Note: the PDK is modified. The flow below ran on ASAP7 with modified .lib files, in which the cells' delays, pin capacitances and power were randomly rescaled. The results are therefore not those of the original ASAP7. The other PDK files (.lef, .gds, wire RC) are unchanged.

`src/rtl/multicycle_ctrl_pkg.sv`:
```
// Shared processor definitions: controller state encoding, decoded instruction
// classes and PC source selects used by decode, the PC unit and the controller.
package multicycle_ctrl_pkg;

   typedef enum logic [2:0] {
      ST_IDLE   = 3'd0,
      ST_FETCH  = 3'd1,
      ST_DECODE = 3'd2,
      ST_EXEC   = 3'd3,
      ST_MEM    = 3'd4,
      ST_WB     = 3'd5,
      ST_HALT   = 3'd6,
      ST_FAULT  = 3'd7
   } state_e;

   typedef enum logic [2:0] {
      CLS_RTYPE  = 3'd0,
      CLS_ITYPE  = 3'd1,
      CLS_LOAD   = 3'd2,
      CLS_STORE  = 3'd3,
      CLS_BRANCH = 3'd4,
      CLS_JUMP   = 3'd5,
      CLS_JAL    = 3'd6,
      CLS_HALT   = 3'd7
   } inst_class_e;

   typedef enum logic [1:0] {
      PC_PLUS1  = 2'd0,
      PC_BRANCH = 2'd1,
      PC_JUMP   = 2'd2
   } pc_src_e;

   // Wide enough for the largest allowed TIMEOUT (255).
   localparam int WAIT_W = 8;

   function automatic logic is_mem_class(input inst_class_e c);
      return (c == CLS_LOAD) || (c == CLS_STORE);
   endfunction

endpackage

```
`src/rtl/multicycle_ctrl_mem_wait_timer.sv`:
```
// Memory-acknowledge wait timer: counts unacknowledged request cycles and flags
// the cycle in which the TIMEOUT-th consecutive cycle without ack is reached.
module mem_wait_timer
   import multicycle_ctrl_pkg::*;
#(
   parameter int TIMEOUT = 16
) (
   input  logic clk,
   input  logic rst,
   input  logic clear,
   input  logic enable,
   output logic expired
);

   localparam logic [WAIT_W-1:0] LAST = WAIT_W'(TIMEOUT - 1);

   logic [WAIT_W-1:0] count_q;
   logic [WAIT_W-1:0] count_d;

   // NOTE: every variable assigned in always_comb gets a default first so no latch is inferred.
   always_comb begin
      count_d = count_q;
      if (clear) begin
         count_d = '0;
      end else if (enable && !expired) begin
         count_d = count_q + WAIT_W'(1);
      end
   end

   // NOTE: sequential state uses non-blocking assignments only, so every flop samples pre-edge values.
   always_ff @(posedge clk or posedge rst) begin
      if (rst) begin
         count_q <= '0;
      end else begin
         count_q <= count_d;
      end
   end

   assign expired = (count_q == LAST);

endmodule

```
`src/rtl/multicycle_ctrl.sv`:
```
// Multicycle processor control FSM: sequences fetch/decode/execute/memory/
// writeback, drives datapath strobes and counts retired instructions.
module multicycle_ctrl
   import multicycle_ctrl_pkg::*;
#(
   parameter int TIMEOUT = 16,
   parameter int CNT_W   = 32
) (
   input  logic             clk,
   input  logic             rst,
   input  logic             run,
   input  logic [2:0]       inst_class,
   input  logic             branch_taken,
   input  logic             mem_ack,
   output logic             mem_req,
   output logic             mem_sel,
   output logic             mem_we,
   output logic             ir_we,
   output logic             pc_we,
   output logic [1:0]       pc_src,
   output logic             rf_we,
   output logic             link_sel,
   output logic             busy,
   output logic             halted,
   output logic             fault,
   output logic [CNT_W-1:0] retired
);

   state_e            state_q, state_d;
   inst_class_e       cls_q, cls_d;
   logic [CNT_W-1:0]  retired_q, retired_d;
   pc_src_e           pc_src_sel;
   logic              waiting;
   logic              expired;
   logic              halt_go;

   // The timer restarts whenever the current memory transaction is not pending.
   assign waiting = (state_q == ST_FETCH) || (state_q == ST_MEM);

   mem_wait_timer #(
      .TIMEOUT (TIMEOUT)
   ) u_wait_timer (
      .clk     (clk),
      .rst     (rst),
      .clear   (!waiting || mem_ack),
      .enable  (waiting && !mem_ack),
      .expired (expired)
   );

   always_ff @(posedge clk or posedge rst) begin
      if (rst) begin
         state_q <= ST_IDLE;
      end else begin
         state_q <= state_d;
      end
   end

   always_comb begin
      state_d = state_q;
      case (state_q)
         ST_IDLE:   if (run) state_d = ST_FETCH;
         ST_FETCH: begin
            if (mem_ack)      state_d = ST_DECODE;
            else if (expired) state_d = ST_FAULT;
         end
         ST_DECODE: state_d = ST_EXEC;
         ST_EXEC: begin
            case (cls_q)
               CLS_RTYPE, CLS_ITYPE: state_d = ST_WB;
               CLS_LOAD, CLS_STORE:  state_d = ST_MEM;
               CLS_HALT:             state_d = ST_HALT;
               default:              state_d = ST_FETCH;
            endcase
         end
         ST_MEM: begin
            if (mem_ack)      state_d = (cls_q == CLS_STORE) ? ST_FETCH : ST_WB;
            else if (expired) state_d = ST_FAULT;
         end
         ST_WB:     state_d = ST_FETCH;
         default:   state_d = state_q;
      endcase
   end

   always_comb begin
      mem_req    = 1'b0;
      mem_sel    = 1'b0;
      mem_we     = 1'b0;
      ir_we      = 1'b0;
      pc_we      = 1'b0;
      pc_src_sel = PC_PLUS1;
      rf_we      = 1'b0;
      link_sel   = 1'b0;
      busy       = 1'b0;
      halted     = 1'b0;
      fault      = 1'b0;
      case (state_q)
         ST_FETCH: begin
            busy    = 1'b1;
            mem_req = 1'b1;
            ir_we   = mem_ack;
         end
         ST_DECODE: busy = 1'b1;
         ST_EXEC: begin
            busy = 1'b1;
            case (cls_q)
               CLS_BRANCH: begin
                  pc_we      = 1'b1;
                  pc_src_sel = branch_taken ? PC_BRANCH : PC_PLUS1;
               end
               CLS_JUMP: begin
                  pc_we      = 1'b1;
                  pc_src_sel = PC_JUMP;
               end
               CLS_JAL: begin
                  pc_we      = 1'b1;
                  pc_src_sel = PC_JUMP;
                  rf_we      = 1'b1;
                  link_sel   = 1'b1;
               end
               default: ;
            endcase
         end
         ST_MEM: begin
            busy    = 1'b1;
            mem_req = 1'b1;
            mem_sel = 1'b1;
            mem_we  = (cls_q == CLS_STORE);
            pc_we   = mem_ack && (cls_q == CLS_STORE);
         end
         ST_WB: begin
            busy  = 1'b1;
            rf_we = 1'b1;
            pc_we = 1'b1;
         end
         ST_HALT:  halted = 1'b1;
         ST_FAULT: fault  = 1'b1;
         default: ;
      endcase
   end

   assign pc_src  = pc_src_sel;
   assign halt_go = (state_q == ST_EXEC) && (cls_q == CLS_HALT);

   // The class is captured with the instruction word; later phases only see the copy.
   always_comb begin
      cls_d     = ir_we ? inst_class_e'(inst_class) : cls_q;
      retired_d = retired_q;
      if (pc_we || halt_go) begin
         retired_d = retired_q + CNT_W'(1);
      end
   end

   always_ff @(posedge clk or posedge rst) begin
      if (rst) begin
         cls_q     <= CLS_RTYPE;
         retired_q <= '0;
      end else begin
         cls_q     <= cls_d;
         retired_q <= retired_d;
      end
   end

   assign retired = retired_q;

   logic unused_ok;
   assign unused_ok = is_mem_class(cls_q);

endmodule

```
`config.mk`:
```
export PLATFORM = asap7
export DESIGN_NAME = multicycle_ctrl
export DESIGN_NICKNAME = d
export VERILOG_FILES = /design/src/rtl/multicycle_ctrl_pkg.sv /design/src/rtl/multicycle_ctrl_mem_wait_timer.sv /design/src/rtl/multicycle_ctrl.sv
export SDC_FILE = /design/constraint.sdc
export NUM_CORES = 1
export LEC_CHECK = 0
export BUFFER_PORTS_ARGS = -buffer_cell BUFx2_ASAP7_75t_R
export CAP_MARGIN = 10
export CORE_UTILIZATION = 35
export CORNER = WC
export CTS_BUF_LIST = BUFx16f_ASAP7_75t_R
export CTS_CLUSTER_SIZE = 10
export DETAILED_ROUTE_END_ITERATION = 10
export PLACE_DENSITY = 0.54
export SETUP_SLACK_MARGIN = 10.0
export SYNTH_ARGS = -nofsm -noshare
export SYNTH_HDL_FRONTEND = slang
export SYNTH_SLANG_ARGS = --single-unit
export TNS_END_PERCENT = 5
export WC_NLDM_LIB_FILES = /design/modified/asap7sc7p5t_AO_RVT_SS_nldm_211120.lib /design/modified/asap7sc7p5t_INVBUF_RVT_SS_nldm_220122.lib /design/modified/asap7sc7p5t_OA_RVT_SS_nldm_211120.lib /design/modified/asap7sc7p5t_SIMPLE_RVT_SS_nldm_211120.lib /design/modified/asap7sc7p5t_SEQ_RVT_SS_nldm_220123.lib
```
`constraint.sdc`:
```
# times in ps, capacitances in fF
create_clock -name clk -period 560 [get_ports clk]
set_input_delay 112 -clock clk [delete_from_list [all_inputs] [get_ports clk]]
set_output_delay 112 -clock clk [all_outputs]
set_load 1 [all_outputs]
```
`asap7_excerpts/config.mk`:
```
# From asap7/config.mk (excerpt)
# A value set with ?= is a default, which the design's own settings replace.
export DONT_USE_CELLS          = *x1p*_ASAP7* *xp*_ASAP7*
export DONT_USE_CELLS          += SDF* ICG*
export MIN_ROUTING_LAYER       ?= M2
export MIN_CLK_ROUTING_LAYER   ?= M4
export MAX_ROUTING_LAYER       ?= M7
```
`asap7_excerpts/tech.lef`:
```
# From asap7/lef/asap7_tech_1x_201209.lef (excerpt)
LAYER M2
  TYPE ROUTING ;
  DIRECTION HORIZONTAL ;
  WIDTH 0.018 ;
  PITCH 0.045 0.036 ;
END M2
LAYER M3
  TYPE ROUTING ;
  DIRECTION VERTICAL ;
  PITCH 0.036 ;
  WIDTH 0.018 ;
END M3
LAYER M4
  TYPE ROUTING ;
  DIRECTION HORIZONTAL ;
  PITCH 0.048 ;
  WIDTH 0.024 ;
END M4
LAYER M5
  TYPE ROUTING ;
  DIRECTION VERTICAL ;
  PITCH 0.048 ;
  WIDTH 0.024 ;
END M5
LAYER M6
  TYPE ROUTING ;
  DIRECTION HORIZONTAL ;
  PITCH 0.064 ;
  WIDTH 0.032 ;
END M6
LAYER M7
  TYPE ROUTING ;
  DIRECTION VERTICAL ;
  PITCH 0.064 ;
  WIDTH 0.032 ;
  TYPE ROUTING ;
  DIRECTION VERTICAL ;
END M7
# From asap7/lef/asap7sc7p5t_28_R_1x_220121a.lef (excerpt)
SITE asap7sc7p5t
  CLASS CORE ;
  SIZE 0.054 BY 0.270 ;
END asap7sc7p5t
```
`asap7_excerpts/setRC.tcl`:
```
# From asap7/setRC.tcl (excerpt)
# Resistance in kohm and capacitance in fF, per um of wire. Final timing uses extracted values instead.
set_layer_rc -layer M2 -resistance 4.62311E-02 -capacitance 1.84542E-01
set_layer_rc -layer M3 -resistance 3.63251E-02 -capacitance 1.53955E-01
set_layer_rc -layer M4 -resistance 2.03083E-02 -capacitance 1.89434E-01
set_layer_rc -layer M5 -resistance 1.93005E-02 -capacitance 1.71593E-01
set_layer_rc -layer M6 -resistance 1.18619E-02 -capacitance 1.76146E-01
set_layer_rc -layer M7 -resistance 1.25311E-02 -capacitance 1.47030E-01
set_wire_rc -signal -resistance 3.23151E-02 -capacitance 1.73323E-01
set_wire_rc -clock -resistance 5.13971E-02 -capacitance 1.44549E-01
```
`asap7_excerpts/modified/cells.lib`:
```
/* Modified .lib (not the original ASAP7 values) */
/* An excerpt, not the whole library; the values are the modified ones that the flow read. Cells:
   for some kinds of gate, the type with the most total area after synthesis. Some cells of the
   worst setup path after synthesis are included. Delay tables are given for some arcs of that path,
   cut to the rows and columns near its slews and loads. Where several tables fit an arc's edges,
   the slowest sets its delay; tables that set no delay on this path are left out. The other tables
   are samples, cut to their first index points. Units and nominal conditions, the same in each
   file, are given once. Everything else is left out. */
/* /design/modified/asap7sc7p5t_AO_RVT_SS_nldm_211120.lib (modified) */
library (asap7sc7p5t_AO_RVT_SS_nldm_211120) {
  delay_model : table_lookup;
  capacitive_load_unit (1,ff);
  leakage_power_unit : "1pW";
  time_unit : "1ps";
  voltage_unit : "1V";
  nom_voltage : 0.63;
  lu_table_template (delay_template_7x7_x1) {
    variable_1 : input_net_transition;
    variable_2 : total_output_net_capacitance;
  }
  cell (AO21x1_ASAP7_75t_R) {
    area : 0.08748;
    leakage_power () {
      value : 3270.92;
    }
    pin (Y) {
      direction : output;
      function : "(A1 * A2) + (B)";
      timing () {
        related_pin : "A1";
        timing_sense : positive_unate;
        timing_type : combinational;
        cell_rise (delay_template_7x7_x1) {
          index_1 ("5, 10");
          index_2 ("0.72, 1.44, 2.88");
          values ( \
            "16.926, 20.5277, 27.1635", \
            "17.7921, 21.396, 28.0308" \
          );
        }
      }
    }
    pin (A1) {
      direction : input;
      capacitance : 0.545376;
      rise_capacitance : 0.545376;
      fall_capacitance : 0.537484;
    }
    pin (A2) {
      direction : input;
      capacitance : 0.559947;
      rise_capacitance : 0.559695;
      fall_capacitance : 0.559947;
    }
    pin (B) {
      direction : input;
      capacitance : 0.560889;
      rise_capacitance : 0.556861;
      fall_capacitance : 0.560889;
    }
  }
}
/* /design/modified/asap7sc7p5t_INVBUF_RVT_SS_nldm_220122.lib (modified) */
library (asap7sc7p5t_INVBUF_RVT_SS_nldm_211120) {
  lu_table_template (delay_template_7x7_x1) {
    variable_1 : input_net_transition;
    variable_2 : total_output_net_capacitance;
  }
  power_lut_template (power_template_7x7_x1) {
    variable_1 : input_transition_time;
    variable_2 : total_output_net_capacitance;
  }
  cell (BUFx2_ASAP7_75t_R) {
    area : 0.0729;
    leakage_power () {
      value : 2206.5;
    }
    pin (Y) {
      direction : output;
      function : "A";
      timing () {
        related_pin : "A";
        timing_sense : positive_unate;
        timing_type : combinational;
        cell_rise (delay_template_7x7_x1) {
          index_1 ("5, 10, 20");
          index_2 ("1.44, 2.88");
          values ( \
            "12.6917, 15.4465", \
            "13.6782, 16.4453", \
            "15.5464, 18.2886" \
          );
        }
      }
    }
    pin (A) {
      direction : input;
      capacitance : 0.531825;
      rise_capacitance : 0.531825;
      fall_capacitance : 0.531694;
    }
  }
  cell (INVx1_ASAP7_75t_R) {
    area : 0.04374;
    leakage_power () {
      value : 1096.09;
    }
    pin (Y) {
      direction : output;
      function : "!A";
      timing () {
        related_pin : "A";
        timing_sense : negative_unate;
        timing_type : combinational;
        cell_rise (delay_template_7x7_x1) {
          index_1 ("5, 10, 20");
          index_2 ("0.72, 1.44, 2.88");
          values ( \
            "5.7629, 8.48151, 13.8496", \
            "6.78919, 9.52656, 14.9008", \
            "8.8218, 11.6167, 17.003" \
          );
        }
      }
      internal_power () {
        related_pin : "A";
        rise_power (power_template_7x7_x1) {
          index_1 ("5, 10, 20");
          index_2 ("0.72, 1.44, 2.88");
          values ( \
            "0.0997135, 0.101253, 0.102347", \
            "0.0968631, 0.0990572, 0.100347", \
            "0.093597, 0.0951139, 0.0967304" \
          );
        }
      }
    }
    pin (A) {
      direction : input;
      capacitance : 0.590341;
      rise_capacitance : 0.590341;
      fall_capacitance : 0.589674;
    }
  }
}
/* /design/modified/asap7sc7p5t_OA_RVT_SS_nldm_211120.lib (modified) */
library (asap7sc7p5t_OA_RVT_SS_nldm_211120) {
  lu_table_template (delay_template_7x7_x1) {
    variable_1 : input_net_transition;
    variable_2 : total_output_net_capacitance;
  }
  cell (OA21x2_ASAP7_75t_R) {
    area : 0.10206;
    leakage_power () {
      value : 5590.32;
    }
    pin (Y) {
      direction : output;
      function : "(A1 * B) + (A2 * B)";
      timing () {
        related_pin : "A1";
        timing_sense : positive_unate;
        timing_type : combinational;
        cell_rise (delay_template_7x7_x1) {
          index_1 ("5, 10");
          index_2 ("1.44, 2.88");
          values ( \
            "25.0638, 29.8796", \
            "26.3346, 31.157" \
          );
        }
      }
    }
    pin (A1) {
      direction : input;
      capacitance : 0.656646;
      rise_capacitance : 0.650664;
      fall_capacitance : 0.656646;
    }
    pin (A2) {
      direction : input;
      capacitance : 0.694943;
      rise_capacitance : 0.694943;
      fall_capacitance : 0.693946;
    }
    pin (B) {
      direction : input;
      capacitance : 0.680458;
      rise_capacitance : 0.680458;
      fall_capacitance : 0.6727;
    }
  }
}
/* /design/modified/asap7sc7p5t_SIMPLE_RVT_SS_nldm_211120.lib (modified) */
library (asap7sc7p5t_SIMPLE_RVT_SS_nldm_211120) {
  lu_table_template (delay_template_7x7_x1) {
    variable_1 : input_net_transition;
    variable_2 : total_output_net_capacitance;
  }
  power_lut_template (power_template_7x7_x1) {
    variable_1 : input_transition_time;
    variable_2 : total_output_net_capacitance;
  }
  cell (AND3x1_ASAP7_75t_R) {
    area : 0.08748;
    leakage_power () {
      value : 2487.87;
    }
    pin (Y) {
      direction : output;
      function : "(A * B * C)";
      timing () {
        related_pin : "A";
        timing_sense : positive_unate;
        timing_type : combinational;
        cell_rise (delay_template_7x7_x1) {
          index_1 ("5, 10, 20");
          index_2 ("0.72, 1.44, 2.88");
          values ( \
            "24.2722, 28.6877, 36.3479", \
            "25.1885, 29.5779, 37.26", \
            "27.2886, 31.691, 39.3676" \
          );
        }
      }
    }
    pin (A) {
      direction : input;
      capacitance : 0.592561;
      rise_capacitance : 0.59081;
      fall_capacitance : 0.592561;
    }
    pin (B) {
      direction : input;
      capacitance : 0.552024;
      rise_capacitance : 0.552024;
      fall_capacitance : 0.542143;
    }
    pin (C) {
      direction : input;
      capacitance : 0.55117;
      rise_capacitance : 0.55117;
      fall_capacitance : 0.53938;
    }
  }
  cell (NAND2x1_ASAP7_75t_R) {
    area : 0.08748;
    leakage_power () {
      value : 2233.58;
    }
    pin (Y) {
      direction : output;
      function : "(!A) + (!B)";
      timing () {
        related_pin : "A";
        timing_sense : negative_unate;
        timing_type : combinational;
        cell_rise (delay_template_7x7_x1) {
          index_1 ("5, 10");
          index_2 ("0.72, 1.44");
          values ( \
            "13.7375, 18.0935", \
            "15.2465, 19.6399" \
          );
        }
      }
    }
    pin (A) {
      direction : input;
      capacitance : 1.04514;
      rise_capacitance : 1.04514;
      fall_capacitance : 1.00843;
    }
    pin (B) {
      direction : input;
      capacitance : 1.04462;
      rise_capacitance : 1.04452;
      fall_capacitance : 1.04462;
    }
  }
  cell (NOR2x1_ASAP7_75t_R) {
    area : 0.08748;
    leakage_power () {
      value : 2001.74;
    }
    pin (Y) {
      direction : output;
      function : "(!A * !B)";
      timing () {
        related_pin : "A";
        timing_sense : negative_unate;
        timing_type : combinational;
        cell_rise (delay_template_7x7_x1) {
          index_1 ("5, 10");
          index_2 ("0.72, 1.44");
          values ( \
            "11.7135, 15.6196", \
            "13.0845, 17.0196" \
          );
        }
      }
    }
    pin (A) {
      direction : input;
      capacitance : 0.987215;
      rise_capacitance : 0.958747;
      fall_capacitance : 0.987215;
    }
    pin (B) {
      direction : input;
      capacitance : 1.00344;
      rise_capacitance : 1.00344;
      fall_capacitance : 1.00163;
    }
  }
  cell (OR4x1_ASAP7_75t_R) {
    area : 0.10206;
    leakage_power () {
      value : 2613.36;
    }
    pin (Y) {
      direction : output;
      function : "(A) + (B) + (C) + (D)";
    }
    pin (A) {
      direction : input;
      capacitance : 0.742344;
      rise_capacitance : 0.742344;
      fall_capacitance : 0.738568;
    }
    pin (B) {
      direction : input;
      capacitance : 0.683239;
      rise_capacitance : 0.674665;
      fall_capacitance : 0.683239;
    }
    pin (C) {
      direction : input;
      capacitance : 0.677843;
      rise_capacitance : 0.667249;
      fall_capacitance : 0.677843;
    }
    pin (D) {
      direction : input;
      capacitance : 0.703428;
      rise_capacitance : 0.69049;
      fall_capacitance : 0.703428;
    }
  }
  cell (OR5x1_ASAP7_75t_R) {
    area : 0.11664;
    pin (Y) {
      direction : output;
      function : "(A) + (B) + (C) + (D) + (E)";
      timing () {
        related_pin : "C";
        timing_sense : positive_unate;
        timing_type : combinational;
        cell_fall (delay_template_7x7_x1) {
          index_1 ("10, 20, 40");
          index_2 ("0.72, 1.44, 2.88");
          values ( \
            "66.2268, 73.098, 83.9669", \
            "68.0252, 74.8787, 85.7149", \
            "71.3079, 78.1819, 89.0261" \
          );
        }
      }
      timing () {
        related_pin : "E";
        timing_sense : positive_unate;
        timing_type : combinational;
        cell_fall (delay_template_7x7_x1) {
          index_1 ("10, 20, 40, 80");
          index_2 ("0.72, 1.44");
          values ( \
            "69.6479, 76.529", \
            "71.502, 78.3709", \
            "74.4928, 81.3581", \
            "79.5135, 86.3528" \
          );
        }
      }
    }
    pin (A) {
      direction : input;
      capacitance : 0.647298;
      rise_capacitance : 0.647298;
      fall_capacitance : 0.644508;
    }
    pin (B) {
      direction : input;
      capacitance : 0.58255;
      rise_capacitance : 0.574194;
      fall_capacitance : 0.58255;
    }
    pin (C) {
      direction : input;
      capacitance : 0.58048;
      rise_capacitance : 0.569602;
      fall_capacitance : 0.58048;
    }
    pin (D) {
      direction : input;
      capacitance : 0.582195;
      rise_capacitance : 0.569382;
      fall_capacitance : 0.582195;
    }
    pin (E) {
      direction : input;
      capacitance : 0.632038;
      rise_capacitance : 0.617899;
      fall_capacitance : 0.632038;
    }
  }
  cell (TIEHIx1_ASAP7_75t_R) {
    area : 0.04374;
    leakage_power () {
      value : 1.70407;
    }
    pin (H) {
      direction : output;
      function : "1";
    }
  }
  cell (XNOR2x1_ASAP7_75t_R) {
    area : 0.17496;
    pin (Y) {
      direction : output;
      function : "(A * B) + (!A * !B)";
      timing () {
        related_pin : "B";
        timing_sense : negative_unate;
        timing_type : combinational;
        when : "!A";
        cell_rise (delay_template_7x7_x1) {
          index_1 ("20, 40");
          index_2 ("0.72, 1.44");
          values ( \
            "9.67912, 12.1356", \
            "11.7942, 14.6257" \
          );
        }
      }
    }
    pin (A) {
      direction : input;
      capacitance : 1.616;
      rise_capacitance : 1.60213;
      fall_capacitance : 1.616;
    }
    pin (B) {
      direction : input;
      capacitance : 1.62623;
      rise_capacitance : 1.61955;
      fall_capacitance : 1.62623;
    }
  }
  cell (XNOR2x2_ASAP7_75t_R) {
    area : 0.16038;
    leakage_power () {
      value : 6166.32;
    }
    pin (Y) {
      direction : output;
      function : "(A * B) + (!A * !B)";
      internal_power () {
        related_pin : "B";
        when : "!A";
        rise_power (power_template_7x7_x1) {
          index_1 ("5, 10");
          index_2 ("1.44, 2.88, 5.76");
          values ( \
            "0.740107, 0.750666, 0.760888", \
            "0.733335, 0.743671, 0.753932" \
          );
        }
      }
    }
    pin (A) {
      direction : input;
      capacitance : 1.04654;
      rise_capacitance : 1.0456;
      fall_capacitance : 1.04654;
    }
    pin (B) {
      direction : input;
      capacitance : 0.996198;
      rise_capacitance : 0.996198;
      fall_capacitance : 0.897432;
    }
  }
}
/* /design/modified/asap7sc7p5t_SEQ_RVT_SS_nldm_220123.lib (modified) */
library (asap7sc7p5t_SEQ_RVT_SS_nldm_220123) {
  lu_table_template (delay_template_7x7) {
    variable_1 : input_net_transition;
    variable_2 : total_output_net_capacitance;
  }
  power_lut_template (passive_power_template_7x1) {
    variable_1 : input_transition_time;
  }
  cell (DFFASRHQNx1_ASAP7_75t_R) {
    area : 0.37908;
    leakage_power () {
      value : 5966.54;
    }
    pin (QN) {
      direction : output;
      function : "IQN";
      timing () {
        related_pin : "CLK";
        timing_sense : non_unate;
        timing_type : rising_edge;
        cell_fall (delay_template_7x7) {
          index_1 ("5, 10");
          index_2 ("2.88, 5.76");
          values ( \
            "72.7258, 87.1108", \
            "74.025, 88.4002" \
          );
        }
      }
    }
    pin (CLK) {
      direction : input;
      capacitance : 0.420963;
      rise_capacitance : 0.420963;
      fall_capacitance : 0.420394;
      internal_power () {
        when : "(!D * !RESETN * !SETN * !QN)";
        rise_power (passive_power_template_7x1) {
          index_1 ("5, 10, 20");
          values ( \
            "0.244108, 0.2423, 0.239437" \
          );
        }
      }
    }
    pin (D) {
      direction : input;
      capacitance : 0.511977;
      rise_capacitance : 0.511977;
      fall_capacitance : 0.506042;
    }
    pin (RESETN) {
      direction : input;
      capacitance : 0.682904;
      rise_capacitance : 0.682904;
      fall_capacitance : 0.680034;
    }
    pin (SETN) {
      direction : input;
      capacitance : 0.995618;
      rise_capacitance : 0.995618;
      fall_capacitance : 0.995123;
    }
    ff (IQN,IQNN) {
      clear : "!SETN";
      clocked_on : "CLK";
      next_state : "!D";
      preset : "!RESETN";
    }
  }
}
```
The following results are with the modified .lib, not the original.
* Word-level counts from Yosys, hierarchy flattened *
Index checks and enable logic that the tools add are counted.

operators by class
  $add $sub $neg = 2
  $mul = 0
  div/mod/pow operators = 0
  order comparisons = 0
  equal/unequal tests = 16
  shift operators = 0
  mux-type cells = 24
  bitwise operators = 0
  reduce and logical (&&, ||, !) cells = 21

operators with widths
  kind                                                              count
  32-bit by 1-bit adder with 32-bit output (second input constant)  1
  3-bit == test (second input constant)                             8
  3-bit case mux with 6 select lines                                1
  8-bit two-way mux                                                 2
  3-bit two-way mux                                                 5
  3-bit by 2-bit == test with 1-bit output (second input constant)  4
  1-bit two-way mux                                                 11
  3-bit case mux with 3 select lines                                1
  8-bit by 1-bit adder with 8-bit output (second input constant)    1
  8-bit by 4-bit == test with 1-bit output (second input constant)  1
  2-bit OR reduction                                                4
  3-bit by 1-bit == test with 1-bit output (second input constant)  2
  3-bit logical NOT                                                 2
  6-bit nonzero test                                                1
  5-bit OR reduction                                                1
  1-bit logical AND                                                 4
  2-bit case mux with 2 select lines                                1
  1-bit logical NOT                                                 3
  1-bit logical OR                                                  3
  1-bit case mux with 3 select lines                                1
  3-bit OR reduction                                                1
  2-bit two-way mux                                                 1
  2-bit != test (second input constant)                             1
  1-bit case mux with 2 select lines                                1
  2 further kinds                                                   2

word-level totals
  bits in registers = 46
  latch bits = 0
  memory bits (writable) = 0
  ROM bits = 0
  bits of input ports = 8
  output and inout bits = 44
  logic and storage cells = 67
  memories kept = 0

* Depth between registers and ports, before layout *
  depth in word-level cells = 6
  gate-level depth with buffers = 7
  gate-level depth less buffers = 5

* By module *
From an unflattened synthesis, not the netlist that was laid out.

second synthesis, totals
  cell total of the unflattened synthesis = 270
  area, all modules = 38.593 um2

by module, submodules not included
  module           times used  cells each  area an instance (um2)  seq. area each (um2)
  multicycle_ctrl  1           229         32.513                  14.405
  mem_wait_timer   1           41          6.080                   3.033

* Worst setup path after synthesis *
Ideal clock, no wire load.

  kind = reg-to-reg
  start point = reg retired_q[16], in the netlist retired[16]
  end point = reg retired_q[30], in the netlist retired[30]
  library setup time = 23.7 ps
  arrival = 396.8 ps
  required time = 536.3 ps
  slack = 139.5 ps
  stages on the path, launching flop included = 6
  path buffers = 0
  period minus slack after synthesis = 420.5 ps
  cells stage by stage = DFFASRHQNx1 -> OR4x2 -> OR5x1 -> OR5x1 -> OR5x1 -> XNOR2x1

on the way
  word-level cells in the longest chain between the ends = 1

RTL lines
  what                                      line                    RTL
  start: declaration                        multicycle_ctrl.sv:31   logic [CNT_W-1:0] retired_q, retired_d;
  start signal: assignment                  multicycle_ctrl.sv:159  retired_q <= retired_d;
  32-bit by 1-bit adder with 32-bit output  multicycle_ctrl.sv:149  retired_d = retired_q + CNT_W'(1);

No other way between the ends.
A chain may end at the register's enable or synchronous reset.

* Worst setup path after layout *
Ends and elaborated chain as after synthesis.

* Use of the excerpt's cells after synthesis *
cells by type
  cell type                      count  area of all instances (um2)
  DFFASRHQNx1                    46     17.438
  XNOR2x2                        30     4.811
  INVx1                          44     1.925
  OR4x1                          16     1.633
  AND3x1                         12     1.050
  NOR2x1                         11     0.962
  OR5x1                          7      0.816
  OA21x2                         7      0.714
  BUFx2                          8      0.583
  NAND2x1                        6      0.525
  AO21x1                         5      0.437
  XNOR2x1                        1      0.175
  TIEHIx1                        1      0.044
  types not in the excerpt (16)  62     6.707
  all cells                      256    37.821

* Slew, load and delay along the worst setup path after synthesis *
Ideal clock, no wire load.

start of the path
  kind = reg-to-reg
  launch clock arrival = 0.0 ps

arc by arc
  cell type    timing arc  edges         slew at the input (ps)  fanout  output load (fF)  cell delay (ps)
  DFFASRHQNx1  CLK to QN   rise to fall  0.0                     5       3.48              74.4
  OR4x2        A to Y      fall to fall  46.0                    4       2.58              75.9
  OR5x1        E to Y      fall to fall  33.3                    2       1.33              79.3
  OR5x1        E to Y      fall to fall  32.1                    2       1.27              78.5
  OR5x1        C to Y      fall to fall  31.4                    1       1.63              78.2
  XNOR2x1      B to Y      fall to rise  35.0                    1       0.51              10.5

end of the path
  arrival = 396.8 ps
  required time = 536.3 ps
  slack = 139.5 ps

The following results are with the modified .lib, not the original.
==> flow_summary.ini <==
[pwr]
vdd_ir_drop_max_v = 0.003186
power_per_cell_area_nw_per_um2 = 7792
p_leak_nw = 868.8

[worst_setup_path]
crit_type = reg2reg
regToRegSetupSlack_ps = 125
arrival_time_of_data_at_the_critical_path_endpoint_ps = 440
crit_slowest_cell = OR5x1
critical_path.most_common_cell = OR5x1
worstPathRequired_ps = 565
timing.rr.end = retired[30]$_DFFE_PP0P_
worstSetupEndpointType = flop
cp-start-kind = flop
regToRegStartpoint = retired[16]$_DFFE_PP0P_
critical_path.cell_chain = OR4x2 -> OR5x1 -> OR5x1 -> OR5x1 -> XNOR2x1
rr_worst_depth = 5
worst_path_largest_cell_delay_ps = 82
worstPathMaxFanout = 5

[global_routing]
number_of_global_route_vias_before_repair = 2472
grt_util_all_layers_pct = 5.950
wire_length_of_the_first_global_routing_pass_mm = 1.167
grt-ovfl-total = 0
grt_max_degree = 47

[place]
place_hpwl_um = 546.8
port_buffers = 51
place_ws_ps = 125.9
placer_s_final_routability_congestion_estimate = 0.5197

[timing]
worst_pin_slew_ps = 160.2
rsz0062_at_grt = no
setup-violations-final = 0
total_neg_setup_slack_ps = 0
hold_violations = 0
slew_headroom_pct = 49.93
final.setup_skew_ps = 1.852
period_share_pct = 77.66
post-route-min-period_ps = 434.9
fmaxAchievable_ghz = 2.300
setup_ws_ps = 125.1
slew_viol_final = 0

[floorplanning]
num_io_pins = 52
floorplan.initialDensity_pct = 35.55
placement_rows = 38
dieArea_um2 = 153.6
die_h_um = 12.40
placeableCoreArea_um2 = 106.4
chipWidth_um = 12.40

[layout]
number_of_diodes_added_for_antenna_fixing = 0
final_net_count = 362
syn_to_final_growth_pct = 24.56
drive_gt1_share_pct = 35.21

[clocking]
postCtsResizedCells = 0
holdBufCountCts = 0
cts_inserted_buffers = 5
clk_path_buf_depth = 2
cts_sinks = 46
clk_latency_ps = 29
postCtsSetupBuffers = 0
h-tree-depth = 2
cts.reportedPaths.clkPinSlew_ps = 8
cts_root_buffer = BUFx16f
cts_tree = built

[yosys]
synthesis.instances = 256
post_synth_fa_ha_maj_area_fraction_pct = 0
yosysWarningCount = 1
synth_xor_xnor_area_share_pct = 14.46
largest_family_of_logic_cells_by_synthesized_area = simple AND/OR/NAND/NOR gates
ys_seq_elements = 46
synthDistinctLibCells = 29
post_synth_main_area_contributors = DFFASRHQNx1, XNOR2x2, INVx1
post_synth.cell_area_avg_um2 = 0.1477
synth-compound-area-share_pct = 7.209
synth-simple-area-share_pct = 25.48
synth-seq-area-share_pct = 46.11
synth_top_cell_area_share_pct = 46.11
synth_top_area_cell = DFFASRHQNx1
synthesis.area_um2 = 37.82

[flow_run]
maxCapViolations = 0

[route]
drt-initial-drc-count = 88
route.final.wire_length_um = 729
drc_violations = 0
detail_route.first_pass.iterations = 3
num_vias = 2650
post_drt_wl_per_cell_um = 1.691
vias_per_cell = 6.148
route.antenna.remaining_nets = 0

[hold_path]
min_from = retired[30]$_DFFE_PP0P_
timing.hold.worst_endpoint = retired[30]$_DFFE_PP0P_
timing.hold.worst.class = reg2reg
worst_hold_path.num_cells = 2

[run_status]
run_status = finished, final reports clean
-- power by group --
| part | switching, mW | internal [mW] | total (mW) |
|---|---|---|---|
| logic | 0.0609 | 0.0850 | 0.147 |
| registers | 0.0248 | 0.101 | 0.126 |
| clock network | 0.0285 | 0.0655 | 0.0941 |
-- cells in the mapped netlist --
cell type and number:
INVx1 44, DFFASRHQNx1 46, OAI21x1 6, OA21x2 7, OR4x1 16, XNOR2x1 1
NAND3x1 1, OR4x2 3, AO32x1 1, AND2x2 9, AND3x1 12, AO21x1 5
OR3x1 16, OR5x1 7, NOR2x1 11, TIEHIx1 1, AND5x1 3, OAI22x1 1
OR2x2 7, NOR3x1 2, AO31x2 1, OA22x2 1, AND4x1 4, OA211x2 2
XNOR2x2 30, NAND2x1 6, BUFx2 8, XOR2x2 3, OR5x2 2
-- flip-flops by register name, indices dropped and copies added (netlist names) --
signal / flops
cls_q: 3
retired: 32
state_q: 3
u_wait_timer.count_q: 8
-- cells by family after synthesis --
group	count (synthesis)
flops	46
simple gates	99
compound gates	24
buf+inv	52
xor+xnor	34
other cells	1
-- stage by stage --
stage | cell area (um2) | hold WS, ps | total power [mW] | utilization [%] | instances
finish | 47.11 | 71.25 | 0.3671 | 44.28 | 431
global route | 47.11 | 74.78 | 0.3788 | 44.28 | 431
CTS | 47.11 | 72.21 | 0.3691 | 44.28 | 431
detailed placement | 45.36 | 71.64 | 0.2742 | 42.64 | 423
global placement | 45.36 | 72.54 | 0.2743 | 42.64 | 423
floorplan | 39.79 | 70.11 | 0.2439 | - | 301
-- cell type report --
class	count	area, um2
clock inverter	3	0.1458
tap	76	2.216
clock buffer	5	1.604
tie	46	2.012
timing repair buffer	54	3.937
inverter	44	1.925
multi-input combinational	157	17.83
fill	538	59.27
sequential	46	17.44
-- cells in the final DEF, fill, tap and decap left out, types with 4 or more instances in the layout --
master / instances
NAND2x1: 6
OR4x1: 16
BUFx2: 54
INVx1: 46
AO21x1: 5
OA21x2: 7
AND3x1: 12
XNOR2x2: 30
OR3x1: 16
NOR2x1: 11
AND4x1: 4
OAI21x1: 6
AND2x2: 9
DFFASRHQNx1: 46
OR5x1: 7
BUFx16f: 5
TIEHIx1: 46
OR2x2: 7
-- how the worst max path moves through the flow --
stage	to	start
after global routing	retired[30]$_DFFE_PP0P_	retired[16]$_DFFE_PP0P_
after floorplan	retired[30]$_DFFE_PP0P_	retired[16]$_DFFE_PP0P_
final	retired[30]$_DFFE_PP0P_	retired[16]$_DFFE_PP0P_
after global placement	retired[30]$_DFFE_PP0P_	retired[16]$_DFFE_PP0P_
after detailed placement	retired[30]$_DFFE_PP0P_	retired[16]$_DFFE_PP0P_
after CTS	retired[30]$_DFFE_PP0P_	retired[16]$_DFFE_PP0P_
-- routing by layer --
| layer | up-vias | share of wire (%) | wire length [um] | track usage [%] |
|---|---|---|---|---|
| M3 | 126 | 47 | 345 | 11.30 |
| M1 | 1007 | - | - | - |
| M7 | - | 0 | 0 | 0 |
| M4 | 28 | 8.0 | 58 | 2.263 |
| M2 | 1489 | 40 | 294 | 13.60 |
| M6 | 0 | 0 | 0 | 0 |
| M5 | 0 | 4.3 | 31 | 2.232 |
-- worst max-delay path: cells and delay by family (launching register included) --
family | cells | cell delay [ps]
xor+xnor | 1 | 11
simple gates | 4 | 321
flops | 1 | 78
Note: power is estimated with default switching activity, not from simulation.
